==> src/rtl/ifc_defs_pkg.sv <==
// rtl/ifc_defs_pkg.sv - shared state encoding, NOP word and alignment helper for the fetch controller
package ifc_defs;

  typedef enum logic [1:0] {
    ST_IDLE = 2'd0,
    ST_RUN  = 2'd1,
    ST_HALT = 2'd2
  } state_e;

  localparam logic [31:0] NOP = 32'h0000_0000;

  function automatic logic [31:0] word_align(input logic [31:0] addr);
    return {addr[31:2], 2'b00};
  endfunction

endpackage

==> src/rtl/if_id_reg.sv <==
// rtl/if_id_reg.sv - IF/ID pipeline register; flush beats hold, hold beats load
module if_id_reg
  import ifc_defs::*;
(
  input  logic        clk,
  input  logic        rst,
  input  logic        hold,
  input  logic        flush,
  input  logic [31:0] in_instr,
  input  logic [31:0] in_pc4,
  output logic [31:0] instr,
  output logic [31:0] pc4,
  output logic        valid
);

  logic [31:0] instr_q, instr_d;
  logic [31:0] pc4_q, pc4_d;
  logic        valid_q, valid_d;

  always_comb begin
    instr_d = instr_q;
    pc4_d   = pc4_q;
    valid_d = valid_q;
    if (flush) begin
      instr_d = NOP;
      pc4_d   = 32'h0;
      valid_d = 1'b0;
    end else if (!hold) begin
      instr_d = in_instr;
      pc4_d   = in_pc4;
      valid_d = 1'b1;
    end
  end

  always_ff @(posedge clk or posedge rst) begin
    if (rst) begin
      instr_q <= NOP;
      pc4_q   <= 32'h0;
      valid_q <= 1'b0;
    end else begin
      instr_q <= instr_d;
      pc4_q   <= pc4_d;
      valid_q <= valid_d;
    end
  end

  assign instr = instr_q;
  assign pc4   = pc4_q;
  assign valid = valid_q;

endmodule

==> src/rtl/instr_fetch_ctrl.sv <==
// rtl/instr_fetch_ctrl.sv - fetch-stage controller: PC, redirects, IF/ID and shared loader/fetch memory port
module instr_fetch_ctrl
  import ifc_defs::*;
#(
  parameter int          DEPTH    = 128,
  parameter int          AW       = $clog2(DEPTH),
  parameter logic [31:0] RESET_PC = 32'h0
) (
  input  logic          clk,
  input  logic          reset,
  input  logic          load_valid,
  output logic          load_ready,
  input  logic [AW-1:0] load_addr,
  input  logic [31:0]   load_data,
  input  logic          start,
  input  logic          halt_req,
  input  logic          stall,
  input  logic          branch_taken,
  input  logic [31:0]   branch_target,
  input  logic          jump,
  input  logic [31:0]   jump_target,
  output logic [31:0]   imem_addr,
  output logic          imem_we,
  output logic [31:0]   imem_wdata,
  input  logic [31:0]   imem_rdata,
  output logic [31:0]   if_id_instr,
  output logic [31:0]   if_id_pc4,
  output logic          if_id_valid,
  output logic          halted,
  output logic          fetch_err,
  output logic [31:0]   fetch_cnt
);

  localparam logic [31:0] PC_LIMIT = 32'(DEPTH * 4);

  state_e      state_q, state_d;
  logic [31:0] pc_q, pc_d;
  logic        fetch_err_q, fetch_err_d;
  logic [31:0] fetch_cnt_q, fetch_cnt_d;

  logic        redirect;
  logic [31:0] redir_raw;
  logic [31:0] redir_pc;
  logic        redir_misaligned;
  logic [31:0] pc_plus4;
  logic        ifid_hold;
  logic        ifid_flush;

  // Branch outranks jump when both resolve in the same cycle.
  always_comb begin
    redirect         = branch_taken | jump;
    redir_raw        = branch_taken ? branch_target : jump_target;
    redir_pc         = word_align(redir_raw);
    redir_misaligned = (redir_raw[1:0] != 2'b00);
    pc_plus4         = pc_q + 32'd4;
  end

  always_ff @(posedge clk or posedge reset) begin
    if (reset) begin
      state_q     <= ST_IDLE;
      pc_q        <= RESET_PC;
      fetch_err_q <= 1'b0;
      fetch_cnt_q <= 32'h0;
    end else begin
      state_q     <= state_d;
      pc_q        <= pc_d;
      fetch_err_q <= fetch_err_d;
      fetch_cnt_q <= fetch_cnt_d;
    end
  end

  always_comb begin
    state_d     = state_q;
    pc_d        = pc_q;
    fetch_err_d = fetch_err_q;
    fetch_cnt_d = fetch_cnt_q;
    case (state_q)
      ST_IDLE: begin
        if (start && !load_valid) begin
          state_d = ST_RUN;
          pc_d    = RESET_PC;
        end
      end
      ST_RUN: begin
        if (halt_req) begin
          state_d = ST_HALT;
        end else if (redirect) begin
          pc_d = redir_pc;
          if (redir_misaligned) fetch_err_d = 1'b1;
          if (redir_pc >= PC_LIMIT) state_d = ST_HALT;
        end else if (!stall) begin
          // The last word is still latched; only then do we stop, without wrapping pc.
          pc_d        = pc_plus4;
          fetch_cnt_d = fetch_cnt_q + 32'd1;
          if (pc_plus4 >= PC_LIMIT) state_d = ST_HALT;
        end
      end
      ST_HALT: begin
        if (load_valid) begin
          state_d = ST_IDLE;
        end else if (start) begin
          state_d = ST_RUN;
          pc_d    = RESET_PC;
        end
      end
      default: state_d = ST_IDLE;
    endcase
  end

  always_comb begin
    load_ready = (state_q != ST_RUN);
    imem_we    = load_ready & load_valid;
    imem_wdata = load_data;
    imem_addr  = {{(32 - AW - 2){1'b0}}, load_addr, 2'b00};
    if (state_q == ST_RUN) imem_addr = pc_q;
    halted     = (state_q == ST_HALT);
    ifid_flush = (state_q != ST_RUN) | halt_req | redirect;
    ifid_hold  = stall;
  end

  if_id_reg u_if_id_reg (
    .clk      (clk),
    .rst      (reset),
    .hold     (ifid_hold),
    .flush    (ifid_flush),
    .in_instr (imem_rdata),
    .in_pc4   (pc_plus4),
    .instr    (if_id_instr),
    .pc4      (if_id_pc4),
    .valid    (if_id_valid)
  );

  assign fetch_err = fetch_err_q;
  assign fetch_cnt = fetch_cnt_q;

endmodule
==> config.mk <==
export PLATFORM = ihp-sg13g2
export DESIGN_NAME = instr_fetch_ctrl
export DESIGN_NICKNAME = d
export VERILOG_FILES = /design/src/rtl/ifc_defs_pkg.sv /design/src/rtl/if_id_reg.sv /design/src/rtl/instr_fetch_ctrl.sv
export SDC_FILE = /design/constraint.sdc
export NUM_CORES = 1
export LEC_CHECK = 0
export ABC_AREA = 1
export BUFFER_PORTS_ARGS = -buffer_cell sg13g2_buf_2
export CAP_MARGIN = 20
export CORE_MARGIN = 22
export CORE_UTILIZATION = 51
export CTS_BUF_LIST = sg13g2_buf_4
export CTS_CLUSTER_DIAMETER = 150
export DETAILED_ROUTE_END_ITERATION = 8
export HOLD_SLACK_MARGIN = 0.15
export PLACE_DENSITY = 0.84
export SETUP_SLACK_MARGIN = 0.1
export SYNTH_ARGS = -nofsm -noshare
export SYNTH_HDL_FRONTEND = slang
export SYNTH_SLANG_ARGS = --single-unit
==> constraint.sdc <==
create_clock -name clk -period 3.15 [get_ports clk]
set_input_delay 0.1575 -clock clk [delete_from_list [all_inputs] [get_ports clk]]
set_output_delay 0.1575 -clock clk [all_outputs]
set_load 0.05 [all_outputs]
==> Yosys cells after proc, flatten, opt, wreduce, memory -nomap -nowiden <==
Cells that the tools add are included.
{ "totals": {"in_bits": 143, "out_inout_bits": 165, "elab_cells": 63, "register_bits": 132} }
{ "classes": {"n_eq_ne": 13, "reduce_logical": 9, "bitwise": 7, "n_addsub": 2, "n_mux": 23, "n_lt_le_gt_ge": 2} }
{ "ops": {"columns": ["op", "count"], "rows": [
  ["32-bit 2-to-1 mux", 11],
  ["32-bit case mux with 3 select lines", 1],
  ["32-bit by 10-bit >= comparator with 1-bit output (second input constant)", 2],
  ["32-bit by 1-bit adder with 32-bit output (second input constant)", 1],
  ["32-bit by 3-bit adder with 32-bit output (second input constant)", 1],
  ["2-bit 2-to-1 mux", 8],
  ["4-bit != test (second input constant)", 3],
  ["2-bit != test (second input constant)", 4],
  ["4-bit AND reduction", 2],
  ["3-bit != test (second input constant)", 2],
  ["2-bit case mux with 3 select lines", 1],
  ["6-bit AND reduction", 1],
  ["5-bit AND reduction", 1],
  ["2-bit by 1-bit != test with 1-bit output (second input constant)", 2],
  ["1-bit inverter", 3],
  ["1-bit OR", 3],
  ["3-bit nonzero test", 1],
  ["2-bit by 1-bit == test with 1-bit output (second input constant)", 1],
  ["2-bit == test (second input constant)", 1],
  ["2-bit zero test", 1],
  ["1-bit 2-to-1 mux", 2],
  ["2-bit nonzero test", 1],
  ["1-bit bitwise AND", 1],
  ["1-bit logical AND", 1],
  ["1-bit zero test", 1]
]} }

==> Depth between registers and ports, before layout <==
Gate-level depths: netlist (run 1).
{ "logic_depth": {"word_depth": 7, "depth_mapped": 26, "ltp_nobuf": 26} }

==> Hierarchy <==
Synthesis (run 1) repeated with hierarchy kept, for this count alone.
{ "hier_totals": {"hier_cells": 866, "hier_area_um2": 12928.4} }
{ "by_module_without_submodules": {"columns": ["mod", "seq_area_each_um2", "cells_each", "area_each_um2", "n_inst"], "rows": [
  ["instr_fetch_ctrl", 3184.3, 584, 7800.9, 1],
  ["if_id_reg", 3184.3, 282, 5127.5, 1]
]} }

==> Least setup slack after synthesis (run 1) <==
Ideal clock, no wire load.
{ "synth_path": {"path_kind": "reg2reg", "from": "register fetch_cnt_q[2], in the netlist fetch_cnt[2]", "to": "register fetch_cnt_q[31], in the netlist fetch_cnt[31]", "path_buffers": 0, "setup_time_ns": 0.129, "period_less_slack_ns": 2.594, "t_arrival_ns": 2.464, "t_required_ns": 3.021, "path_stages_with_launch": 23, "setup_slack_ns": 0.556, "path_cell_list": "dfrbpq_1 inv_1 nor3_1 nand3_1 nor2_2 nand4_1 nor2_2 nand4_1 nor2_2 nand3_1 nor2_1 nand3_1 nor2_2 nand2_2 nor2_1 nand2_2 nor2_2 nand2_1 inv_2 nand4_1 nor3_1 nand2_1 xnor2_1"} }
{ "synth_via": {"elab_chain_cells": 1} }
{ "synth_rtl": {"columns": ["element", "line_no", "rtl"], "rows": [
  ["start: declaration", "instr_fetch_ctrl.sv:39", "logic [31:0] fetch_cnt_q, fetch_cnt_d;"],
  ["start signal: assignment", "instr_fetch_ctrl.sv:68", "fetch_cnt_q <= fetch_cnt_d;"],
  ["32-bit by 1-bit adder with 32-bit output", "instr_fetch_ctrl.sv:94", "fetch_cnt_d = fetch_cnt_q + 32'd1;"]
]} }
No other way between the ends.
A chain may end at the register's enable or synchronous reset.

==> Worst setup path in the final report (run 1) <==
{ "layout_path": {"from": "register pc_q[3]", "to": "register state_q[1]"} }
{ "layout_via": {"elab_chain_cells": 4} }
{ "layout_rtl": {"columns": ["element", "line_no", "rtl"], "rows": [
  ["start: declaration", "instr_fetch_ctrl.sv:37", "logic [31:0] pc_q, pc_d;"],
  ["start signal: assignment", "instr_fetch_ctrl.sv:66", "pc_q <= pc_d;"],
  ["32-bit by 3-bit adder with 32-bit output", "instr_fetch_ctrl.sv:55", "pc_plus4 = pc_q + 32'd4;"],
  ["32-bit by 10-bit >= comparator with 1-bit output", "instr_fetch_ctrl.sv:95", "if (pc_plus4 >= PC_LIMIT) state_d = ST_HALT;"],
  ["4-bit != test (no line)", null, null],
  ["5-bit AND reduction (no line)", null, null],
  ["end signal: assignment", "instr_fetch_ctrl.sv:65", "state_q <= state_d;"],
  ["end: declaration", "instr_fetch_ctrl.sv:36", "state_e state_q, state_d;"]
]} }
No other way between the ends.

==> qor.txt, run 1 <==
Pins Over Slew Limit - 0
Routed Antenna Nets - 0
FF-to-FF setup slack - 0.26 ns
Lkg Pwr - 556 nW
Area growth syn-to-layout - 36.3%
Violated checks - fanout limit
Core region area - 23400 µm²
# DRC - 0
CP max stage cell - dfrbpq_1
Antenna violations before repair - 0
Worst reg2reg path depth - 20
TritonCTS Buffers - 49
Yosys warnings - 1
Drt via density - 6.08
I/O Buffers - 239
Via count - 7439
Commonest non-fill, non-tap cell in the layout - buf_2
Data arrival time of the worst path - 3.17 ns
N_taps - 0
Placed Instances - 1064
Worst hold path class - input pin to register
Die width - 199 µm
Initial drt markers - 405
Root Buffer - buf_4
Clock slew at reported path FFs - 0.04 ns
Main synth FF type - dfrbpq_1
Pre-antenna DRT Iters - 5
Max-cap violation count - 0
Clk Latency, worst-skew pair - 0.40 ns
Status - finished, violations left
Pin count of the biggest net entering global routing - 17
Initial core utilization - 0.525
Worst Setup End Kind - register
Util after Layout - 0.715
R2r endpoint - state_q[1]
Yosys cell types - 29
WL Metal3 - 16.3 mm
Layout Cells excl Fill - 1223
Kind of critical path - register to register
Final Hold Fails - 0
Post-Synthesis Cell Area - 12300 µm²
Post-layout min period - 2.89 ns
Hold Path Origin - branch_target[9]
# fillers - 1012
WP data required - 3.43 ns
Final Wtd Congestion - 0.615
PwrDens - 297 nW/µm²
H-tree Lvls - 5
Peak Freq - 0.346 GHz
Top cell type's share of synthesized area - 0.510
Most frequent CP cell - nor3_2
Tightest Pin Transition - 0.293 ns
Die area - 39700 µm²
Final instance area - 16800 µm²
Worst setup path end - state_q[1]
Relative slew slack - 0.883
Max-fanout violation count - 1
Setup violators final - 0
Total GRT Usage - 0.122
Vias in the first global route - 7185
Period utilization - 0.917
Synth Register Bits - 128
Detail Placement HPWL - 25.5 mm
WL/cell - 30.5 µm
Crit-path max FO - 5
Critical Path Source - pc_q[3]
Die H - 199 µm
Ranking of synthesized cells by area - dfrbpq_1 51%, nand2_1 8.0%, o21ai_1 6.7%
First-pass GRT wire length - 53.9 mm
Fin Setup TNS - 0 ns
I/O pins - 308
Mapped Avg Cell Area - 14.8 µm²
Syn Inst Count - 829
Core Rows - 40
Placed cell areas - 14400 µm²
Clock sink count - 128
RSZ-0062 raised after global routing - false
Final nets - 1368
Most frequent cells in the layout - 241 x buf_2, 134 x nand2_1, 127 x dfrbpq_1
Final Skew - 0.0120 ns
Register area share after synthesis - 0.510
Slowest cell delay on critical path - 0.24 ns
TritonCTS clock tree - built
Worst reg2reg path startpoint - pc_q[3]
Grt total ovfl - 0
Worst ir drop on vdd - 4.16 mV
Proportion of layout cells with a drive suffix above 1 - 0.261
Metal4 WL - 2.01 mm
Final wirelength - 37.3 mm
Routed Metal2 length - 18.9 mm
Yosys top cell by area - dfrbpq_1
Ant diodes - 0
CTS Buffer Depth - 3
Cell Chain, Critical Path - nand3_1 -> nor3_2 -> nand4_1 -> nor3_2 -> nand4_1 -> nor3_2 -> nand4_1 -> nor3_2 -> nand3_1 -> buf_4 -> nor3_2 -> nand3_1 -> nor2_2 -> nand3_1 -> nand2_2 -> nand4_1 -> buf_2 -> nand2_2 -> nand2_1 -> nand2_1
Crit start category - register
==> cells in the mapped netlist, drive strengths merged, types with 4 or more instances <==
cell,number
nor2b,7
xnor2,33
nand3,39
o21ai,91
mux2,17
nor2,78
nor3,17
nor4,4
nand2,140
inv,111
a21oi,35
nand4,13
dfrbpq,128
buf,71
xor2,6
nand2b,11
a22oi,23
==> worst max-delay path: cells and delay by family (launching register included) <==
family / cells / cell delay, ns
AND/OR/NAND/NOR: 18 / 2.31
buffers and inverters: 2 / 0.23
flip-flops: 1 / 0.24
==> stage by stage <==
| stage | power, mW | setup slack (ns) | hold slack [ns] |
|---|---|---|---|
| after floorplan | 3.53 | 0.556 | 0.268 |
| after global placement | 3.84 | 0.360 | 0.270 |
| after detailed placement | 3.87 | 0.222 | 0.281 |
| after CTS | 4.93 | 0.185 | 0.153 |
| after global routing | 5.18 | 0.0291 | 0.155 |
| final | 4.98 | 0.260 | 0.177 |
==> registers in the layout, summed over array words and instances (netlist names) <==
register           cells
pc_q                  30
fetch_cnt             32
state_q                2
u_if_id_reg.instr     32
u_if_id_reg.pc4       30
u_if_id_reg.valid      1
fetch_err              1
==> routing by layer <==
layer,GRT usage,up-vias,share of wire
Metal3,0.185,364,0.44
Metal4,0.00588,2,0.054
Metal2,0.313,3527,0.51
Metal5,0,-,0.00024
Metal1,-,3546,-
==> area by class of cell <==
cell class | count | area (µm²) | share of cell area
clock buffer | 49 | 711 | 0.0424
tie | 4 | 29.0 | 0.00173
timing repair buffer | 413 | 4260 | 0.254
inverter | 111 | 608 | 0.0363
sequential | 128 | 6270 | 0.374
multi-input combinational | 518 | 4880 | 0.291
==> worst min path at each step <==
stage / to / slack [ns] / cells after the start
final: pc_q[9] / 0.18 / 5
after detailed placement: u_if_id_reg.instr[6] / 0.28 / 2
after CTS: pc_q[30] / 0.15 / 5
after global placement: fetch_cnt[31] / 0.27 / 1
after floorplan: u_if_id_reg.instr[31] / 0.27 / 2
after global routing: pc_q[13] / 0.15 / 5
==> logic make-up after synthesis <==
logic type	Yosys count	synth area share
AOI/OAI and AO/OA	151	0.115
and+or+nand+nor	311	0.209
xor gates and xnor gates	39	0.0460
muxes	17	0.0252
DFF	128	0.510
buffers and inverters	182	0.0939
other	1	0.000590
==> power breakdown <==
part / total [mW] / switching, mW / internal [mW]
clock: 1.01 / 0.444 / 0.566
combinational: 1.33 / 0.901 / 0.427
sequential: 2.64 / 0.125 / 2.51
==> timing repair <==
item | 4_1_cts | 5_1_grt
resized for setup | 0 | 4
setup buffers | 0 | 20
hold endpoints to repair | 63 | 1
hold buffers | 88 | 2
endpoints found under the setup margin | 0 | 5
(Power assumes the default switching activity.)
==> inputs of run 2 (changes only) <==
--- a/config.mk
+++ b/config.mk
@@ -15,7 +15,7 @@
 export DETAILED_ROUTE_END_ITERATION = 8
 export HOLD_SLACK_MARGIN = 0.15
 export PLACE_DENSITY = 0.84
-export SETUP_SLACK_MARGIN = 0.1
+export SETUP_SLACK_MARGIN = 0.5
 export SYNTH_ARGS = -nofsm -noshare
 export SYNTH_HDL_FRONTEND = slang
 export SYNTH_SLANG_ARGS = --single-unit
==> run 2 against run 1 <==
  * Sequential share of layout area down 0.85 points
  * First-iteration DRC count increased by 31%
  * Critical path type unchanged
  * Hold slack got worse by 0.015 ns
  * Die area unchanged
  * Utilization increased by 1.7 points
  * Design area rose by 2.4%
  * Wire length rose by 4.0%
  * Global-route usage up 0.15 points
  * The run still ends with fanout limit unresolved
  * Sequential power about the same
  * Via count is 4.4% higher
  * Clock skew up 0.0041 ns
==> qor.txt, run 2 (synthesis gave the netlist of run 1 again) <==
Grt total ovfl - 0 (unchanged)
Most frequent cells in the layout - 244 x buf_2, 126 x nand2_1, 124 x dfrbpq_1
Core Rows - 40 (unchanged)
Detail Placement HPWL - 25.5 mm (unchanged)
Most frequent CP cell - nor2_2
Antenna violations before repair - 0 (unchanged)
WL/cell - 30.6 µm (+0.42%)
Crit-path leading delay family - simple AND/OR/NAND/NOR gates
Total GRT Usage - 0.123 (+0.00151)
Crit-path max FO - 3 (-2)
FF-to-FF setup slack - 0.36 ns (+0.09 ns)
Pin count of the biggest net entering global routing - 17 (unchanged)
Pins Over Slew Limit - 0 (unchanged)
Max-fanout violation count - 1 (unchanged)
Commonest non-fill, non-tap cell in the layout - buf_2
# DRC - 0 (unchanged)
Hold EP - pc_q[9]
Final Wtd Congestion - 0.615 (unchanged)
Final instance area - 17200 µm² (+2.4%)
Initial drt markers - 532 (+31%)
Final Skew - 0.0160 ns (+0.00409 ns)
Status - finished, violations left
Max-cap violation count - 0 (unchanged)
Bufs and invs on worst path - 4 (+2)
Setup violators final - 0 (unchanged)
Proportion of layout cells with a drive suffix above 1 - 0.272 (+0.0109)
Data arrival time of the worst path - 3.07 ns (-0.10 ns)
Worst reg2reg path depth - 23 (+15%)
Root Buffer - buf_4
Routed Antenna Nets - 0 (unchanged)
Area growth syn-to-layout - 39.6%
Final Hold Fails - 0 (unchanged)
Worst hold path class - input pin to register
First-pass GRT wire length - 54.8 mm (+1.7%)
Hold Path Origin - branch_target[9]
Pre-antenna DRT Iters - 4 (-1)
# fillers - 954 (-5.7%)
Hold Path Stages - 5 (unchanged)
Relative slew slack - 0.884 (about the same)
Die area - 39700 µm² (unchanged)
TritonCTS Buffers - 49 (unchanged)
Worst reg2reg path startpoint - fetch_cnt[2]
Final nets - 1411 (+3.1%)
RSZ-0062 raised after global routing - true
Final wirelength - 38.7 mm (+4.0%)
Lkg Pwr - 544 nW (-2.1%)
Slowest cell delay on critical path - 0.21 ns (-0.03 ns)
PwrDens - 293 nW/µm² (-1.3%)
Cell Chain, Critical Path - inv_2 -> nor3_2 -> nand3_1 -> nor2_2 -> nand4_1 -> nor2_2 -> nand4_1 -> nor2_2 -> nand3_1 -> nor2_2 -> nand3_1 -> buf_2 -> nor2_2 -> nand2_2 -> nor2_2 -> nand2_2 -> nor2_2 -> nand2_2 -> inv_2 -> nand4_1 -> nor3_2 -> buf_1 -> xor2_1
Kind of critical path - register to register
Core region area - 23400 µm² (unchanged)
I/O Buffers - 239 (unchanged)
Via count - 7769 (+4.4%)
Post-layout min period - 2.79 ns (-0.0946 ns)
Peak Freq - 0.358 GHz (+3.4%)
R2r endpoint - fetch_cnt[30]
Ant diodes - 0 (unchanged)
FF+latch area - 6280 µm² (about the same)
Initial core utilization - 0.525 (unchanged)
I/O pins - 308 (unchanged)
CTS Buffer Depth - 3 (unchanged)
Fin Setup TNS - 0 ns (unchanged)
Drt via density - 6.14 (+0.89%)
Period utilization - 0.887 (-0.0300)
Worst Setup End Kind - register
Clock sink count - 128 (unchanged)
Multi-input gate area - 4930 µm² (+1.1%)
Worst ir drop on vdd - 4.17 mV (+0.16%)
N_taps - 0 (unchanged)
Placed cell areas - 14400 µm² (unchanged)
Vias in the first global route - 7333 (+2.1%)
H-tree Lvls - 5 (unchanged)
Tightest Pin Transition - 0.292 ns (-0.00144 ns)
Clk Latency, worst-skew pair - 0.40 ns (about the same)
Violated checks - fanout limit
TritonCTS clock tree - built
Clock slew at reported path FFs - 0.04 ns (about the same)
CP max stage cell - nand4_1
WP data required - 3.42 ns (about the same)
Die width - 199 µm (unchanged)
Die H - 199 µm (unchanged)
Crit start category - register
## run 2: worst max-delay path by stage
stage                            start       endpoint  slack [ns]  depth (start not counted)
final                     fetch_cnt[2]  fetch_cnt[30]        0.36                         23
after global routing      fetch_cnt[2]  fetch_cnt[30]        0.18                         23
after CTS                      pc_q[2]     state_q[1]        0.50                         20
after detailed placement       pc_q[2]     state_q[1]        0.22                         18
after global placement         pc_q[2]     state_q[1]        0.36                         18
after floorplan           fetch_cnt[2]  fetch_cnt[31]        0.56                         22
## run 2: worst register-to-register path, delay by kind of cell, from the launching register on
family	cells	stage delay (ns)
flops	1	0.19
xor+xnor	1	0.10
simple gates	18	2.07
buf+inv	4	0.31
## run 2: per-stage QoR
step / utilization / worst slack [ns] / hold slack (ns) / total power [mW] / cells
2_1_floorplan: - / 0.556 / 0.268 / 3.53 / 832
3_3_place_gp: 0.615 / 0.360 / 0.270 / 3.84 / 1064
3_5_place_dp: 0.615 / 0.222 / 0.281 / 3.87 / 1064
4_1_cts: 0.715 / 0.499 / 0.153 / 4.93 / 1227
5_1_grt: 0.732 / 0.183 / 0.156 / 5.22 / 1266
6_report: 0.732 / 0.355 / 0.161 / 5.03 / 1266
## run 2: layout make-up
type                    count  share of cell area
flip-flops and latches    128               0.366
multi-input cells         518               0.287
repair buffers            456               0.268
clock buffers              49              0.0414
inverters                 111              0.0360
tie cells                   4             0.00169
## run 2: power by group
group | internal [mW] | switching (mW) | total [mW]
Sequential | 2.52 | 0.130 | 2.65
Clock | 0.566 | 0.445 | 1.01
Combinational | 0.446 | 0.926 | 1.37
## run 2: what timing repair did
item,CTS,global route
endpoints found under the setup margin,9,16
hold buffers,88,4
hold endpoints to repair,63,2
setup buffers,26,35
gates resized for setup,1,27
pin swaps,11,23
## run 2: routing by layer
| metal | vias up | GRT usage | wire length (µm) |
|---|---|---|---|
| Metal1 | 3630 | - | - |
| Metal2 | 3692 | 0.316 | 19300 |
| Metal3 | 447 | 0.186 | 16700 |
| Metal4 | 0 | 0.00701 | 2790 |
| Metal5 | - | 0 | 0 |
==> inputs of run 3 (changes only) <==
--- a/config.mk
+++ b/config.mk
@@ -13,9 +13,10 @@
 export CTS_BUF_LIST = sg13g2_buf_4
 export CTS_CLUSTER_DIAMETER = 150
 export DETAILED_ROUTE_END_ITERATION = 8
+export GPL_ROUTABILITY_DRIVEN = 0
 export HOLD_SLACK_MARGIN = 0.15
 export PLACE_DENSITY = 0.84
-export SETUP_SLACK_MARGIN = 0.5
+export SETUP_SLACK_MARGIN = 0.4
 export SYNTH_ARGS = -nofsm -noshare
 export SYNTH_HDL_FRONTEND = slang
 export SYNTH_SLANG_ARGS = --single-unit
==> run 3 against run 2 <==
  * Wire length shrank 2.4%
  * Critical path type unchanged
  * The run still ends with fanout limit unresolved
  * Hold slack improved by 0.013 ns
  * Largest power group unchanged
  * Non-clock buffer count is 17 lower
  * First-iteration DRC count up 3.2%
  * Clock power barely moved
  * Clock skew fell by 0.0060 ns
  * Setup slack got worse by 0.0065 ns
==> qor.txt, run 3 (synthesis gave the netlist of run 1 again) <==
Status - finished, violations left
Violated checks - fanout limit
Lkg Pwr - 549 nW (+0.87%)
Final Hold Fails - 0 (unchanged)
Tightest Pin Transition - 0.292 ns (-0.000428 ns)
Peak Freq - 0.357 GHz (-0.23%)
Commonest non-fill, non-tap cell in the layout - buf_2
H-tree Lvls - 5 (unchanged)
Worst Setup End Kind - register
Fin Setup TNS - 0 ns (unchanged)
Pin count of the biggest net entering global routing - 17 (unchanged)
Crit start category - register
Period utilization - 0.889 (+0.00205)
Pins Over Slew Limit - 0 (unchanged)
Total GRT Usage - 0.121 (-0.00267)
Kind of critical path - register to register
Worst reg2reg path depth - 22 (-4.3%)
Data arrival time of the worst path - 3.07 ns (about the same)
Relative slew slack - 0.884 (about the same)
R2r endpoint - fetch_cnt[30]
Core Rows - 40 (unchanged)
Final wirelength - 37.8 mm (-2.4%)
Root Buffer - buf_4
I/O pins - 308 (unchanged)
PwrDens - 295 nW/µm² (+0.51%)
RSZ-0062 raised after global routing - true
Max-fanout violation count - 1 (unchanged)
Final Skew - 0.0101 ns (-0.00599 ns)
Grt total ovfl - 0 (unchanged)
I/O Buffers - 239 (unchanged)
Ant diodes - 0 (unchanged)
Vias in the first global route - 7212 (-1.7%)
Final worst slack - 0.349 ns (-0.00647 ns)
Clk Latency, worst-skew pair - 0.39 ns (about the same)
TritonCTS clock tree - built
Setup violators final - 0 (unchanged)
FF-to-FF setup slack - 0.35 ns (about the same)
N_taps - 0 (unchanged)
Die width - 199 µm (unchanged)
Most frequent cells in the layout - 242 x buf_2, 130 x nand2_1, 124 x dfrbpq_1
Area growth syn-to-layout - 38.2%
Clock slew at reported path FFs - 0.04 ns (about the same)
Via count - 7633 (-1.8%)
Antenna violations before repair - 0 (unchanged)
Critical Path Source - fetch_cnt[1]
First-pass GRT wire length - 53.6 mm (-2.2%)
Initial drt markers - 549 (+3.2%)
Cell Chain, Critical Path - inv_1 -> nor3_2 -> nand3_1 -> nor2_2 -> nand4_1 -> nor2_2 -> nand4_1 -> nor2_2 -> nand3_1 -> nor2_2 -> nand3_1 -> nor2_2 -> nand2_2 -> nor2_2 -> nand2_2 -> nor2_2 -> nand2_2 -> inv_2 -> nand4_1 -> nor3_2 -> buf_1 -> xor2_1
Worst reg2reg path startpoint - fetch_cnt[1]
Pre-antenna DRT Iters - 4 (unchanged)
Most frequent CP cell - nor2_2
Worst ir drop on vdd - 4.17 mV (about the same)
Die area - 39700 µm² (unchanged)
WL/cell - 30.3 µm (-1.1%)
Detail Placement HPWL - 25.5 mm (unchanged)
Worst hold path class - input pin to register
Post-layout min period - 2.80 ns (+0.00647 ns)
CTS Buffer Depth - 3 (unchanged)
Core region area - 23400 µm² (unchanged)
CP max stage cell - nand4_1
Crit-path max FO - 3 (unchanged)
TritonCTS Buffers - 49 (unchanged)
Worst setup path end - fetch_cnt[30]
Proportion of layout cells with a drive suffix above 1 - 0.267 (-0.00511)
Final nets - 1394 (-1.2%)
Drt via density - 6.11 (-0.41%)
Max-cap violation count - 0 (unchanged)
Slowest cell delay on critical path - 0.24 ns (+0.03 ns)
# DRC - 0 (unchanged)
Routed Antenna Nets - 0 (unchanged)
Initial core utilization - 0.525 (unchanged)
Die H - 199 µm (unchanged)
WP data required - 3.41 ns (about the same)
Clock sink count - 128 (unchanged)
Place WS - 0.222 ns (unchanged)
[run 3: cell count changes in the layout (fill, tap and decap cells not counted), sizes merged]
cell,delta
dlygate4sd3,-2
buf,-15
[run 3: report_power, final]
part           internal, mW  switching [mW]  total (mW)
Clock                 0.566           0.433       0.999
Sequential             2.52           0.127        2.65
Combinational         0.442           0.921        1.36
Total                  3.53            1.48        5.01
[run 3: final cells by class]
class / count / area (µm²)
Timing Repair Buffer: 439 / 4450
Inverter: 111 / 611
Fill cell: 979 / 6450
Clock buffer: 49 / 711
Tie cell: 4 / 29.0
Multi-Input combinational cell: 518 / 4920
Sequential cell: 128 / 6280
[run 3: what timing repair did]
item	CTS	global route
gates resized for setup	1	17
pin swaps	3	30
hold endpoints to repair	63	1
endpoints found under the setup margin	4	12
cloned	0	0
hold buffers	88	2
setup buffers	5	41
[run 3: layer usage]
layer | up-vias | global-route usage | wire length, µm | part of all wire
Metal2 | 3632 | 0.310 | 18800 | 0.50
Metal5 | - | 0 | 0 | 0
Metal1 | 3589 | - | - | -
Metal3 | 412 | 0.184 | 16600 | 0.44
Metal4 | 0 | 0.00373 | 2420 | 0.064
[run 3: metrics by stage]
step            util  total power [mW]  std cells  cell area (µm²)  hold WS (ns)
3_5_place_dp   0.615              3.87       1064            14400         0.281
6_report       0.725              5.01       1249            17000         0.175
5_1_grt        0.725              5.21       1249            17000         0.153
2_1_floorplan      -              3.53        832            12300         0.268
4_1_cts        0.708              4.93       1206            16600         0.153
3_3_place_gp   0.615              3.84       1064            14400         0.270
[run 3: worst min path at each step]
| stage | startpoint | slack [ns] | cells past startpoint | end |
|---|---|---|---|---|
| 4_1_cts | jump | 0.15 | 5 | pc_q[30] |
| 5_1_grt | jump_target[26] | 0.15 | 4 | pc_q[26] |
| 6_report | branch_target[13] | 0.17 | 5 | pc_q[13] |
| 3_3_place_gp | fetch_cnt[31] | 0.27 | 1 | fetch_cnt[31] |
| 2_1_floorplan | imem_rdata[31] | 0.27 | 2 | u_if_id_reg.instr[31] |
| 3_5_place_dp | u_if_id_reg.instr[6] | 0.28 | 2 | u_if_id_reg.instr[6] |
[run 3: worst max-delay path, delay by kind of cell (launching register included)]
kind	cells	cell delay (ns)
XOR/XNOR	1	0.11
flip-flops	1	0.20
buffers and inverters	3	0.24
AND/OR/NAND/NOR	18	2.13
